**config.mk**
```make
export PLATFORM = asap7
export DESIGN_NAME = instr_fetch
export DESIGN_NICKNAME = d
export VERILOG_FILES = /design/src/rtl/riscv_pkg.sv /design/src/rtl/fetch_queue.sv /design/src/rtl/instr_fetch.sv
export SDC_FILE = /design/constraint.sdc
export NUM_CORES = 1
export LEC_CHECK = 0
export ABC_CLOCK_PERIOD_IN_PS = 800
export BUFFER_PORTS_ARGS = -buffer_cell BUFx2_ASAP7_75t_R
export CAP_MARGIN = 5
export CORE_UTILIZATION = 30
export CORNER = BC
export DETAILED_ROUTE_END_ITERATION = 10
export GPL_TIMING_DRIVEN = 0
export PLACE_DENSITY_LB_ADDON = 0.12
export SLEW_MARGIN = 20
export SYNTH_ARGS = -nofsm -noshare
export SYNTH_HDL_FRONTEND = slang
export SYNTH_SLANG_ARGS = --single-unit
```
**constraint.sdc**
```tcl
# times in ps, capacitances in fF
create_clock -name clk -period 800 [get_ports clk]
set_clock_uncertainty 5 [all_clocks]
set_input_delay 160 -clock clk [delete_from_list [all_inputs] [get_ports clk]]
set_output_delay 160 -clock clk [all_outputs]
set_load 10 [all_outputs]
```
**src/rtl/riscv_pkg.sv**
```systemverilog
// Shared RV32 front-end definitions: data width, reset vector and fetch-queue payload.
package riscv_pkg;

    localparam int unsigned XLEN = 32;

    localparam logic [XLEN-1:0] RESET_PC_DEFAULT = 32'h0000_0000;

    typedef struct packed {
        logic [XLEN-1:0] pc;
        logic [XLEN-1:0] instr;
    } fetch_entry_t;

endpackage

```
**src/rtl/fetch_queue.sv**
```systemverilog
// Small FIFO of fetched {pc, instr} entries; flush has priority over push and pop.
module fetch_queue
    import riscv_pkg::*;
#(
    parameter int unsigned QDEPTH = 2,
    localparam int unsigned CW = $clog2(QDEPTH + 1)
) (
    input  logic          clk,
    input  logic          rst_n,
    input  logic          push,
    input  fetch_entry_t  push_data,
    input  logic          pop,
    input  logic          flush,
    output logic          empty,
    output logic [CW-1:0] count,
    output fetch_entry_t  head
);

    localparam int unsigned PW = (QDEPTH > 1) ? $clog2(QDEPTH) : 1;

    fetch_entry_t  mem_q [QDEPTH];
    logic [PW-1:0] rd_ptr_q, rd_ptr_d;
    logic [PW-1:0] wr_ptr_q, wr_ptr_d;
    logic [CW-1:0] count_q, count_d;
    logic          empty_q, empty_d;
    logic          do_push, do_pop;

    function automatic logic [PW-1:0] ptr_inc(input logic [PW-1:0] p);
        return (p == PW'(QDEPTH - 1)) ? '0 : p + PW'(1);
    endfunction

    // Pointer and occupancy next-state
    always_comb begin
        rd_ptr_d = rd_ptr_q;
        wr_ptr_d = wr_ptr_q;
        count_d  = count_q;
        do_push  = push && (count_q != CW'(QDEPTH)) && !flush;
        do_pop   = pop && (count_q != '0) && !flush;
        if (flush) begin
            rd_ptr_d = '0;
            wr_ptr_d = '0;
            count_d  = '0;
        end else begin
            if (do_push) wr_ptr_d = ptr_inc(wr_ptr_q);
            if (do_pop)  rd_ptr_d = ptr_inc(rd_ptr_q);
            if (do_push && !do_pop)      count_d = count_q + CW'(1);
            else if (do_pop && !do_push) count_d = count_q - CW'(1);
        end
        empty_d = (count_d == '0);
    end

    always_ff @(posedge clk or negedge rst_n) begin
        if (!rst_n) begin
            rd_ptr_q <= '0;
            wr_ptr_q <= '0;
            count_q  <= '0;
            empty_q  <= 1'b1;
            for (int unsigned i = 0; i < QDEPTH; i++) mem_q[i] <= '0;
        end else begin
            rd_ptr_q <= rd_ptr_d;
            wr_ptr_q <= wr_ptr_d;
            count_q  <= count_d;
            empty_q  <= empty_d;
            if (do_push) mem_q[wr_ptr_q] <= push_data;
        end
    end

    assign empty = empty_q;
    assign count = count_q;
    assign head  = mem_q[rd_ptr_q];

endmodule

```
**src/rtl/instr_fetch.sv**
```systemverilog
// Instruction fetch: issues word fetches, tracks in-flight responses, drops stale ones
// after a redirect and queues {pc, instr} for decode.
module instr_fetch
    import riscv_pkg::*;
#(
    parameter logic [XLEN-1:0] RESET_PC = RESET_PC_DEFAULT,
    parameter int unsigned     QDEPTH   = 2
) (
    input  logic            clk,
    input  logic            reset_n,
    output logic            imem_req_valid,
    input  logic            imem_req_ready,
    output logic [XLEN-1:0] imem_addr,
    input  logic            imem_rsp_valid,
    input  logic [XLEN-1:0] imem_rsp_data,
    input  logic            redirect_valid,
    input  logic [XLEN-1:0] redirect_pc,
    output logic            if_valid,
    input  logic            if_ready,
    output logic [XLEN-1:0] if_instr,
    output logic [XLEN-1:0] if_pc,
    output logic [XLEN-1:0] if_pcplus4
);

    localparam int unsigned CW = $clog2(QDEPTH + 1);

    logic [XLEN-1:0] pc_q, pc_d;
    logic [XLEN-1:0] rsp_pc_q, rsp_pc_d;
    logic [CW-1:0]   inflight_q, inflight_d;
    logic [CW-1:0]   drop_q, drop_d;

    logic            req_fire;
    logic            rsp_live;
    logic            rsp_keep;
    logic            q_empty;
    logic [CW-1:0]   q_count;
    fetch_entry_t    q_head;
    fetch_entry_t    q_push_data;
    logic [XLEN-1:0] target_pc;
    logic            unused_redirect_lsb;

    assign target_pc           = {redirect_pc[XLEN-1:2], 2'b00};
    assign unused_redirect_lsb = ^redirect_pc[1:0];

    // Occupancy bound: queued plus outstanding never exceeds the queue size
    assign imem_req_valid = reset_n && !redirect_valid &&
                            ((CW+1)'(q_count) + (CW+1)'(inflight_q) < (CW+1)'(QDEPTH));
    assign req_fire = imem_req_valid && imem_req_ready;

    // A response with nothing outstanding belongs to a pre-reset request
    assign rsp_live = imem_rsp_valid && (inflight_q != '0);
    assign rsp_keep = rsp_live && !redirect_valid && (drop_q == '0);

    always_comb begin
        pc_d       = pc_q;
        rsp_pc_d   = rsp_pc_q;
        inflight_d = inflight_q + CW'(req_fire) - CW'(rsp_live);
        drop_d     = drop_q;
        if (redirect_valid) begin
            pc_d     = target_pc;
            rsp_pc_d = target_pc;
            drop_d   = inflight_q - CW'(rsp_live);
        end else begin
            if (req_fire) pc_d = pc_q + 32'd4;
            if (rsp_keep) rsp_pc_d = rsp_pc_q + 32'd4;
            if (rsp_live && (drop_q != '0)) drop_d = drop_q - CW'(1);
        end
    end

    always_ff @(posedge clk or negedge reset_n) begin
        if (!reset_n) begin
            pc_q       <= {RESET_PC[XLEN-1:2], 2'b00};
            rsp_pc_q   <= {RESET_PC[XLEN-1:2], 2'b00};
            inflight_q <= '0;
            drop_q     <= '0;
        end else begin
            pc_q       <= pc_d;
            rsp_pc_q   <= rsp_pc_d;
            inflight_q <= inflight_d;
            drop_q     <= drop_d;
        end
    end

    assign q_push_data = '{pc: rsp_pc_q, instr: imem_rsp_data};

    fetch_queue #(
        .QDEPTH (QDEPTH)
    ) u_queue (
        .clk       (clk),
        .rst_n     (reset_n),
        .push      (rsp_keep),
        .push_data (q_push_data),
        .pop       (if_valid && if_ready),
        .flush     (redirect_valid),
        .empty     (q_empty),
        .count     (q_count),
        .head      (q_head)
    );

    assign imem_addr  = {pc_q[XLEN-1:2], 2'b00};
    assign if_valid   = !q_empty;
    assign if_instr   = if_valid ? q_head.instr : '0;
    assign if_pc      = if_valid ? q_head.pc : '0;
    assign if_pcplus4 = if_valid ? q_head.pc + 32'd4 : '0;

endmodule
```
# [Word level (Yosys, flattened, before mapping)]
# Cells that the tools add are included.
[totals] ff_bits=201 input_bits=70
[op_classes] addsub=12 bitwise_logic=2 mux=24 eq_ne=1 order_cmp=4 reduce_logical=29
[op_table] op="$mux 64" n=4
[op_table] op="$mux 32" n=7
[op_table] op="$bwmux 128" n=1
[op_table] op="$add 32x3->32 const B" n=3
[op_table] op="$demux 64 s1" n=1
[op_table] op="$reduce_bool 2->1" n=8
[op_table] op="$logic_and 1x1->1" n=15
[op_table] op="$mux 2" n=5
[op_table] op="$mux 1" n=6
[op_table] op="$ge 2x2->1 const B" n=2
[op_table] op="$logic_not 1->1" n=4
[op_table] op="$logic_not 2->1" n=2
[op_table] op="$not 1->2" n=2
[op_table] op="$sub 2x1->2" n=2
[op_table] op="$sub 2x1->2 const B" n=2
[op_table] op="$add 2x2->3" n=1
[op_table] op="$lt 3x2->1 const B" n=1
[op_table] op="$add 1x1->1 const B" n=2
[op_table] op="$add 2x1->2" n=1
[op_table] op="$add 2x1->2 const B" n=1
[op_table] op="$lt 2x1->1 const B" n=1
[op_table] op="$ne 2x2->1 const B" n=1

# [Logic depth before layout (Yosys ltp)]
# Gate-level depths: netlist of run 1.
[depth] ltp_word=12 ltp_mapped=9 ltp_nobuf=6

# [By module]
# A second synthesis of run 1 with hierarchy kept.
[hier_totals] hier_cells=1320 hier_area_um2=177.439
[by_module_without_submodules] mod="fetch_queue" cells_per_inst=673 n_inst=1 seq_area_each_um2=50.418 area_per_inst_um2=98.794
[by_module_without_submodules] mod="instr_fetch" cells_per_inst=647 n_inst=1 seq_area_each_um2=24.261 area_per_inst_um2=78.645

# [Worst setup path before layout of run 1]
# OpenSTA, ideal clock, no wires.
[synth_timing] path_type="flip-flop to output port" from="register u_queue.rd_ptr_q" to="output if_pcplus4[30]" t_arrival_ps=263.9 path_stages_with_launch=9 n_path_buf=3 setup_slack_ps=371.1 cell_sequence="DFFASRHQNx1 > BUFx3 > INVx3 > BUFx3 > BUFx2 > AOI21x1 > NAND2x1 > INVx1 > AO21x1"
[synth_between] elab_chain_len=6
[synth_lines] item="start: declaration" line="fetch_queue.sv:22" rtl="logic [PW-1:0] rd_ptr_q, rd_ptr_d;"
[synth_lines] item="start signal: assignment" line="fetch_queue.sv:60" rtl="rd_ptr_q <= rd_ptr_d;"
[synth_lines] item="$not 1->2 (implied by the code)" line="fetch_queue.sv:70" rtl="assign head = mem_q[rd_ptr_q];"
[synth_lines] item="$mux 64 (implied by the code) (3 in a row)" line="fetch_queue.sv:70"
[synth_lines] item="$add 32x3->32" line="instr_fetch.sv:104" rtl="assign if_pcplus4 = if_valid ? q_head.pc + 32'd4 : '0;"
[synth_lines] item="$mux 32" line="instr_fetch.sv:104"
[synth_lines] item="end: declaration" line="instr_fetch.sv:22" rtl="output logic [XLEN-1:0] if_pcplus4"
# Every way passes these cells. The select of a mux whose other input is x is not followed.

# [Final worst setup path of run 1]
[layout_timing] from="input reset_n" to="output imem_req_valid"
[layout_between] elab_chain_len=2
[layout_lines] item="start: declaration" line="instr_fetch.sv:10" rtl="input logic reset_n,"
[layout_lines] item="$logic_and 1x1->1 (2 in a row)" line="instr_fetch.sv:46" rtl="assign imem_req_valid = reset_n && !redirect_valid &&"
[layout_lines] item="end: declaration" line="instr_fetch.sv:11" rtl="output logic imem_req_valid,"
# Every way passes these cells.

==> results.md, run 1 <==
- Status: complete, no violations
- Tcrit/Tclk final: 0.679
- Core area: 553 µm²
- DR WL M4: 363 µm
- Die Ht: 25.6 µm
- Top FF cell, synth: DFFASRHQNx1
- Top delay family on crit path: buffers and inverters
- Slowest cell on crit path: AND2x2
- Slowest cell delay on critical path: 37 ps
- TritonCTS clock tree: done
- CTS sink count: 193
- Post-synth top area share: 0.438
- Grt total ovfl: 0
- Depth of the CTS H-tree: 4
- Area contributors post-synth: DFFASRHQNx1 44%, AND2x2 7.7%, AO21x1 7.2%
- CP cell instances: BUFx5 -> BUFx16f -> BUFx16f -> AND2x2 -> AND4x1 -> BUFx2 -> BUFx2
- M2 WL: 2060 µm
- TritonCTS Buffers: 17
- Worst Path Class, Setup: input pin to output port
- WHS Endpoint: u_queue.mem_q[101]
- Number of I/O port buffers: 191
- Routed wl M3: 2100 µm
- Clk buf depth: 2
- Seq/Total Area, Yosys: 0.438
- Vias per cell: 7.06
- Die ar.: 656 µm²
- Row cnt: 87
- Clock root buffer master: BUFx8
- GRT busiest layer: M2
- Cells on Worst Hold Path: 1
- Clock latency on the worst-skew pair: 63 ps
- GR Util M4: 0.0296
- Setup tns final: 0 ps
- Slew HR: 0.427
- Critical path endpoint category: output port
- Post-Syn Instances: 1204
- GRT M3 Usage: 0.159
- Share of layout cells above drive strength 1: 0.362
- Post-CTS Setup Bufs: 0
- Endpoints failing setup: 0
- Asr flop ratio synth: 1.00
- Routed WL: 4640 µm
- Avg WL per Cell: 2.58 µm
- Pin count of the biggest net entering global routing: 68
- NumNets Final: 1684
- Global-route wire length before repair: 6830 µm
- Final GP Congestion: 0.553
- R2r startpoint: inflight_q[1]
- Netlist Area Pre-Place: 167 µm²
- Synth unique cells: 40
- Tightest Pin Transition: 183 ps
- R2R cell count: 8
- Iteration-0 DRC Markers: 284
- Hold Buf Count CTS: 0
- Syn. warnings: 1
- Final ANT Viol Nets: 0
- Vias in the first global route: 11538
- Pins Over Slew Limit: 0
- CP required: 635 ps
- Antenna cells: 0
- Synth area leader: DFFASRHQNx1
- Area Growth Syn to Fin: 21.4%
- Fmax: 1.84 GHz
- Max cap viols: 0
- Critical Path AT: 378 ps
- M2 Track Usage GR: 0.219
- Hold WS: 34.4 ps
- Worst Hold Class: flip-flop to flip-flop
- PwrDens: 7320 nW/µm²
- Buf+Inv Stages, Crit Path: 5
- Crit Path Max Fanout: 65
- Unrepaired setup endpoints after global routing: no
- Leak: 112 nW
- Fillers: 2787
- #FFs+latches synth: 193
- Total chip power: 1.49 mW
- Min Tclk post-route: 543 ps
- Tot GR Track Use: 0.0863
- Die X: 25.6 µm
- R2R setup slack: 521 ps
- HPWL after DPL: 3510 µm
- Hold_sp: u_queue.mem_q[101]
- Resized cells post-CTS: 0
- Ports: 200
- FF-to-FF End: u_queue.mem_q[73]
- DRC viols: 0
- Syn Area/Cell: 0.139 µm²
- DR pass1 iterations: 4
- Worst VDD drop: 1.88 mV
- Worst-path clk slew: 10 ps
- Vias: 12722
- CP startpoint kind: input pin
- Fin. Hold Viols: 0
- Initial Util: 0.302
==> flip-flops by register name (all words and copies together) (netlist names) <==
register	flops
u_queue.rd_ptr_q	1
u_queue.empty	1
pc_q	30
rsp_pc_q	30
u_queue.wr_ptr_q	1
u_queue.count	2
drop_q	2
inflight_q	2
u_queue.mem_q	124
==> worst reg2reg max path, stage by stage (launching register included) <==
cell and delay [ps]:
DFFASRHQNx1 57, NAND2x1 25, AND5x1 40, OA21x2 19, BUFx2 23, AND2x2 25
BUFx3 26, BUFx3 27, AO21x1 17
==> kinds of logic (layout without fill, tap and decap cells) <==
group,count (synthesis),in the layout,share of synthesized area
AO/OA/AOI/OAI,332,332,0.209
XOR/XNOR,40,40,0.0385
buffers and inverters,174,400,0.0636
flip-flops,193,193,0.438
other,2,199,0.000523
AND/OR/NAND/NOR,463,463,0.251
==> routing by layer <==
metal,vias to the layer above,part of all wire
M7,-,0
M4,118,0.078
M2,7267,0.44
M3,623,0.45
M6,0,0
M5,2,0.026
M1,4712,-
==> power breakdown <==
group	switching [mW]	internal [mW]
Combinational	0.314	0.249
Clock	0.160	0.227
Sequential	0.0882	0.447
==> worst max-delay path by stage <==
stage                     depth (start not counted)              to  slack (ps)        startpoint
after floorplan                                   8  if_pcplus4[30]         371  u_queue.rd_ptr_q
after global placement                            5  imem_req_valid          55           reset_n
after detailed placement                          7  imem_req_valid         288           reset_n
after CTS                                         9  if_pcplus4[29]         271  u_queue.rd_ptr_q
after global routing                              7  imem_req_valid         247           reset_n
final                                             7  imem_req_valid         257           reset_n
==> layout by cell type (no fill, tap or decap), types with 2 or more instances in the layout <==
cell type / count
OA21x2: 25
AND4x1: 17
OR5x1: 8
XNOR2x2: 21
AND5x1: 3
XOR2x2: 18
DFFASRHQNx1: 193
AND2x2: 147
BUFx12: 3
TIEHIx1: 193
AO221x1: 7
OA211x2: 37
NOR3x1: 3
NAND2x1: 67
INVx1: 86
INVx3: 6
BUFx16f: 19
BUFx6f: 2
AO22x1: 6
AOI211x1: 2
INVx5: 3
NAND3x1: 2
OR3x2: 3
OR4x1: 23
AOI21x1: 80
NOR2x1: 77
OAI21x1: 18
OR3x1: 36
BUFx2: 259
TIELOx1: 6
OR3x4: 2
AND3x1: 54
AO21x1: 137
OR2x2: 19
AO32x1: 18
BUFx3: 16
==> synth_stat cells (2+ instances only) <==
library cell	count
OA21x2	25
BUFx6f	2
AO21x1	137
NAND3x1	2
AND4x1	17
OA211x2	37
OAI21x1	18
BUFx2	67
AND2x2	147
OR3x1	36
OR4x1	23
NOR3x1	3
NAND2x1	67
AND5x1	3
AO32x1	18
AOI211x1	2
OR5x1	8
AO221x1	7
NOR2x1	77
OR3x2	3
XNOR2x2	21
AND3x1	54
XOR2x2	18
INVx1	86
AO22x1	6
OR2x2	19
DFFASRHQNx1	193
AOI21x1	80
BUFx3	16
OR3x4	2
==> per-stage QoR <==
step                       util  cells  worst slack, ps  instance area, µm²
after floorplan               -   1401              371                 176
after global placement    0.352   1766             55.4                 195
after detailed placement  0.354   1769              288                 196
after CTS                 0.367   1801              271                 203
after global routing      0.367   1801              247                 203
final                     0.367   1801              257                 203
==> cell type report <==
cell class,count,area [µm²],area share
multi-input combinational,835,83.3,0.410
sequential,193,73.2,0.360
timing repair buffer,194,14.9,0.0735
tie,199,8.70,0.0429
buffer,87,6.79,0.0335
clock buffer,22,6.15,0.0303
tap,174,5.07,0.0250
inverter,87,3.83,0.0189
clock inverter,10,1.08,0.00531
(Power assumes the default switching activity.)
==> run 2: changes to the inputs <==
Settings changed: ABC_CLOCK_PERIOD_IN_PS 800 to 440.
Clock period 800 ps to 440 ps, I/O delays scaled along.
==> results.md, run 2 (same netlist as run 1, synthesis figures left out) <==
- Tcrit/Tclk final: 0.976
- Global-route wire length before repair: 6830 µm
- Final core occ: 0.368
- Routed WL: 4640 µm
- Worst VDD drop: 3.41 mV
- Die ar.: 656 µm²
- Core area: 553 µm²
- Share of layout cells above drive strength 1: 0.365
- Pin count of the biggest net entering global routing: 68
- CTS sink count: 193
- Leak: 113 nW
- Top reg by flops: u_queue.mem_q
- CP dominant cell by count: BUFx4f
- Depth of the CTS H-tree: 4
- Area Growth Syn to Fin: 21.6%
- Max cap viols: 0
- Grt total ovfl: 0
- Fillers: 2787
- Antenna cells: 0
- Row cnt: 87
- PwrDens: 13300 nW/µm²
- DRC viols: 0
- HPWL after DPL: 3510 µm
- Fin. Hold Viols: 0
- Hold WS: 32.3 ps
- CP startpoint kind: flip-flop
- TritonCTS Buffers: 17
- Die Ht: 25.6 µm
- Slew HR: 0.377
- Endpoints failing setup: 0
- Vias in the first global route: 11534
- Worst Path Class, Setup: flip-flop to output port
- Most frequent cells in the layout: 258 x BUFx2, 193 x DFFASRHQNx1, 193 x TIEHIx1
- Min Tclk post-route: 429 ps
- Slowest cell delay on critical path: 48 ps
- Regs by FF count: u_queue.mem_q: 124 flops, pc_q: 30 flops, rsp_pc_q: 30 flops
- NumNets Final: 1686
- Die X: 25.6 µm
- Initial Util: 0.302
- Worst Hold Class: input pin to flip-flop
- Clock root buffer master: BUFx8
- CP cell instances: BUFx4f -> INVx4 -> BUFx4f -> AOI21x1 -> AND4x2 -> AND3x1 -> XOR2x2 -> AND2x2 -> BUFx2
- Crit Path Max Fanout: 10
- Critical Path AT: 336 ps
- Clock latency on the worst-skew pair: 63 ps
- TritonCTS clock tree: done
- Worst-path clk slew: 12 ps
- Finished Cell Area: 203 µm²
- Register area: 73.2 µm²
- DR pass1 iterations: 4
- Final worst setup slack: 10.6 ps
- Setup WS pre-CTS: 53.0 ps
- Iteration-0 DRC Markers: 258
- Multi-input gate area: 83.3 µm²
- Vias: 12744
- Commonest non-fill, non-tap cell in the layout: BUFx2
- Final ANT Viol Nets: 0
- Slowest cell on crit path: DFFASRHQNx1
- Critical path endpoint category: output port
- Vias per cell: 7.07
- Hold Buf Count CTS: 0
- Tightest Pin Transition: 199 ps
- CP required: 347 ps
- Number of I/O port buffers: 191
- Pins Over Slew Limit: 0
- Status: complete, no violations
- Area post-placement: 196 µm²
- Ports: 200
- Fmax: 2.33 GHz
- Avg WL per Cell: 2.57 µm
- Unrepaired setup endpoints after global routing: no
- Clk buf depth: 2
- Final GP Congestion: 0.553
- Tot GR Track Use: 0.0863
- Largest register FFs: 124
-- run 2: cell count changes in the layout (fill, tap and decap cells not counted) --
| cell | delta |
|---|---|
| BUFx4f | +2 |
| AND4x2 | +3 |
| BUFx3 | +1 |
| INVx3 | -1 |
| INVx4 | +1 |
| AND4x1 | -3 |
| BUFx2 | -1 |
-- run 2: layer usage --
layer  up-vias  track usage  wire length, µm
M7           -            0                0
M6           0            0                0
M5           2       0.0173              119
M4         123       0.0296              356
M3         639        0.158             2100
M2        7264        0.219             2070
M1        4716            -                -
-- run 2: stage by stage --
stage          setup TNS, ps  std cells  power, mW
2_1_floorplan              0       1401       1.83
3_3_place_gp           -4616       1766       2.01
3_5_place_dp               0       1769       2.01
4_1_cts                    0       1802       2.72
5_1_grt                    0       1803       2.80
6_report                   0       1803       2.70
-- run 2: final timing paths --
path                                     from                  to  slack, ps  cells after the start
setup / recovery             u_queue.rd_ptr_q      if_pcplus4[22]         11                      9
hold / removal               imem_rsp_data[7]   u_queue.mem_q[71]         32                      2
setup reg to reg                inflight_q[1]   u_queue.mem_q[73]        162                      8
hold reg to reg            u_queue.mem_q[101]  u_queue.mem_q[101]         34                      1
max in group asynchronous             reset_n       u_queue.empty        249                      3
min in group asynchronous             reset_n    u_queue.mem_q[3]         33                      2
-- run 2: final cells by class --
type / count / share of cell area
Multi-Input combinational cell: 835 / 0.410
Sequential cell: 193 / 0.360
Timing Repair Buffer: 196 / 0.0744
Tie cell: 199 / 0.0428
Buffer: 87 / 0.0337
Clock buffer: 22 / 0.0303
Tap cell: 174 / 0.0250
Inverter: 87 / 0.0189
Clock inverter: 10 / 0.00531
-- run 2: what timing repair did --
action	in CTS	in global routing
setup buffers	1	1
resized for setup	6	1
setup endpoints to repair	13	4
pin swaps	0	1
-- run 2: power by group --
group / switching, mW / internal (mW)
logic: 0.571 / 0.456
registers: 0.160 / 0.813
clock network: 0.291 / 0.413
-- run 2: critical path: cells and delay by family (launching register included) --
kind / cells / cell delay, ps
flops: 1 / 48
xor+xnor: 1 / 28
compound gates: 1 / 21
buf+inv: 4 / 88
simple gates: 3 / 77
==> run 3: changes to the inputs <==
Settings changed: CORE_MARGIN set to 1.5.
==> results.md, run 3 (same netlist as run 1, synthesis figures left out) <==
- Grt total ovfl: 0
- Worst Path Class, Setup: flip-flop to output port
- Top reg by flops: u_queue.mem_q
- TritonCTS Buffers: 17
- Regs by FF count: u_queue.mem_q: 124 flops, pc_q: 30 flops, rsp_pc_q: 30 flops
- Die ar.: 708 µm²
- Die Ht: 26.6 µm
- Sw Ratio: 0.382
- Tot GR Track Use: 0.0799
- Setup WS pre-CTS: 51.4 ps
- Slowest cell delay on critical path: 46 ps
- DR pass1 iterations: 4
- CP startpoint kind: flip-flop
- Status: complete, no violations
- Routed WL: 4720 µm
- Share of layout cells above drive strength 1: 0.364
- Die X: 26.6 µm
- Avg WL per Cell: 2.62 µm
- Sequential Power Share: 0.358
- Slowest cell on crit path: DFFASRHQNx1
- Tcrit/Tclk final: 0.970
- Final worst setup slack: 13.0 ps
- Iteration-0 DRC Markers: 262
- Global-route wire length before repair: 6940 µm
- R2R cell count: 8
- Net load switching power: 1.04 mW
- Fmax: 2.34 GHz
- DR WL M4: 387 µm
- Fin. Hold Viols: 0
- Depth of the CTS H-tree: 4
- Pins Over Slew Limit: 0
- Antenna cells: 0
- Hold WS: 27.0 ps
- Worst-path clk slew: 12 ps
- HPWL after DPL: 3630 µm
- FF-to-FF End: u_queue.mem_q[7]
- Initial Util: 0.306
- Unrepaired setup endpoints after global routing: no
- Max cap viols: 0
- TritonCTS clock tree: done
- Clock latency on the worst-skew pair: 63 ps
- Critical Path AT: 334 ps
- Largest register FFs: 124
- CP required: 347 ps
- Tightest Pin Transition: 169 ps
- Number of I/O port buffers: 191
- R2r startpoint: inflight_q[1]
- PwrDens: 13300 nW/µm²
- Worst Hold Class: input pin to asynchronous set/reset pin
- Crit Path Max Fanout: 10
- Vias per cell: 7.09
- M2 WL: 2120 µm
- Vias: 12764
- Area Growth Syn to Fin: 22.0%
- Crit path launch: u_queue.rd_ptr_q
- Row cnt: 86
- Area post-placement: 196 µm²
- Leak: 113 nW
- Min Tclk post-route: 427 ps
- DRC viols: 0
- Core area: 547 µm²
- R2R setup slack: 164 ps
- Hold Buf Count CTS: 0
- Worst VDD drop: 3.53 mV
- Endpoints failing setup: 0
- Share of power burned in the clock network: 0.264
- Combinational share of power: 0.378
- Final GP Congestion: 0.547
- Critical path endpoint category: output port
- CP cell instances: BUFx4f -> INVx4 -> AOI21x1 -> AND4x2 -> BUFx3 -> AND4x1 -> XNOR2x2 -> NOR2x1 -> BUFx2
- Clock root buffer master: BUFx8
- Most frequent cells in the layout: 256 x BUFx2, 193 x DFFASRHQNx1, 193 x TIEHIx1
- Ports: 200
- NumNets Final: 1685
- Vias in the first global route: 11427
- Commonest non-fill, non-tap cell in the layout: BUFx2
- Final ANT Viol Nets: 0
- Clk buf depth: 2
- CTS sink count: 193
- Internal Power: 1.68 mW
- Finished Cell Area: 204 µm²
- Routed wl M3: 2090 µm
- Pin count of the biggest net entering global routing: 66
- Slew HR: 0.472
[run 3: worst max-delay path by stage]
| stage | to | slack, ps | depth (start not counted) |
|---|---|---|---|
| final | if_pcplus4[26] | 13 | 9 |
| after global routing | if_pcplus4[26] | 0.9 | 9 |
| after CTS | if_pcplus4[29] | 1 | 9 |
| after detailed placement | if_pcplus4[29] | 51 | 9 |
| after global placement | imem_req_valid | -165 | 5 |
| after floorplan | if_pcplus4[30] | 83 | 8 |
[run 3: area by class of cell]
cell class,count,area [µm²]
inverter,87,3.85
clock buffer,21,6.07
multi-input combinational,835,83.3
clock inverter,11,1.97
sequential,193,73.2
timing repair buffer,195,15.0
tie,199,8.70
tap,172,5.02
buffer,87,6.85
fill,2877,343
[run 3: critical path: cells and delay by family (launching register included)]
kind	cells	cell delay [ps]
buffers and inverters	4	91
AND/OR/NAND/NOR	3	73
flip-flops	1	46
XOR/XNOR	1	26
AO/OA/AOI/OAI	1	25
[run 3: repair_timing]
item / CTS / global route
setup endpoints to repair: 11 / 11
resized for setup: 3 / 4
setup buffers: 1 / 0
[run 3: power groups by stage]
| stage | Clock (mW) | Sequential, mW | Combinational, mW |
|---|---|---|---|
| CTS | 0.727 | 0.974 | 1.03 |
| finish | 0.717 | 0.973 | 1.03 |
| detailed placement | 0 | 0.986 | 1.03 |
| global route | 0.749 | 0.985 | 1.08 |
| global placement | 0 | 0.993 | 1.02 |
| floorplan | 0 | 0.963 | 0.862 |
[run 3: metal layers]
| metal | vias up | part of all wire | global-route usage |
|---|---|---|---|
| M6 | 0 | 0 | 0 |
| M7 | - | 0 | 0 |
| M4 | 111 | 0.082 | 0.0269 |
| M5 | 0 | 0.026 | 0.0182 |
| M3 | 653 | 0.44 | 0.144 |
| M1 | 4714 | - | - |
| M2 | 7286 | 0.45 | 0.203 |
[run 3: through the flow]
| step | instances | util | TNS (ps) | power [mW] |
|---|---|---|---|---|
| after floorplan | 1401 | - | 0 | 1.83 |
| after global placement | 1764 | 0.356 | -4696 | 2.02 |
| after detailed placement | 1767 | 0.358 | 0 | 2.02 |
| after CTS | 1800 | 0.373 | 0 | 2.73 |
| after global routing | 1800 | 0.373 | 0 | 2.81 |
| final | 1800 | 0.373 | 0 | 2.72 |
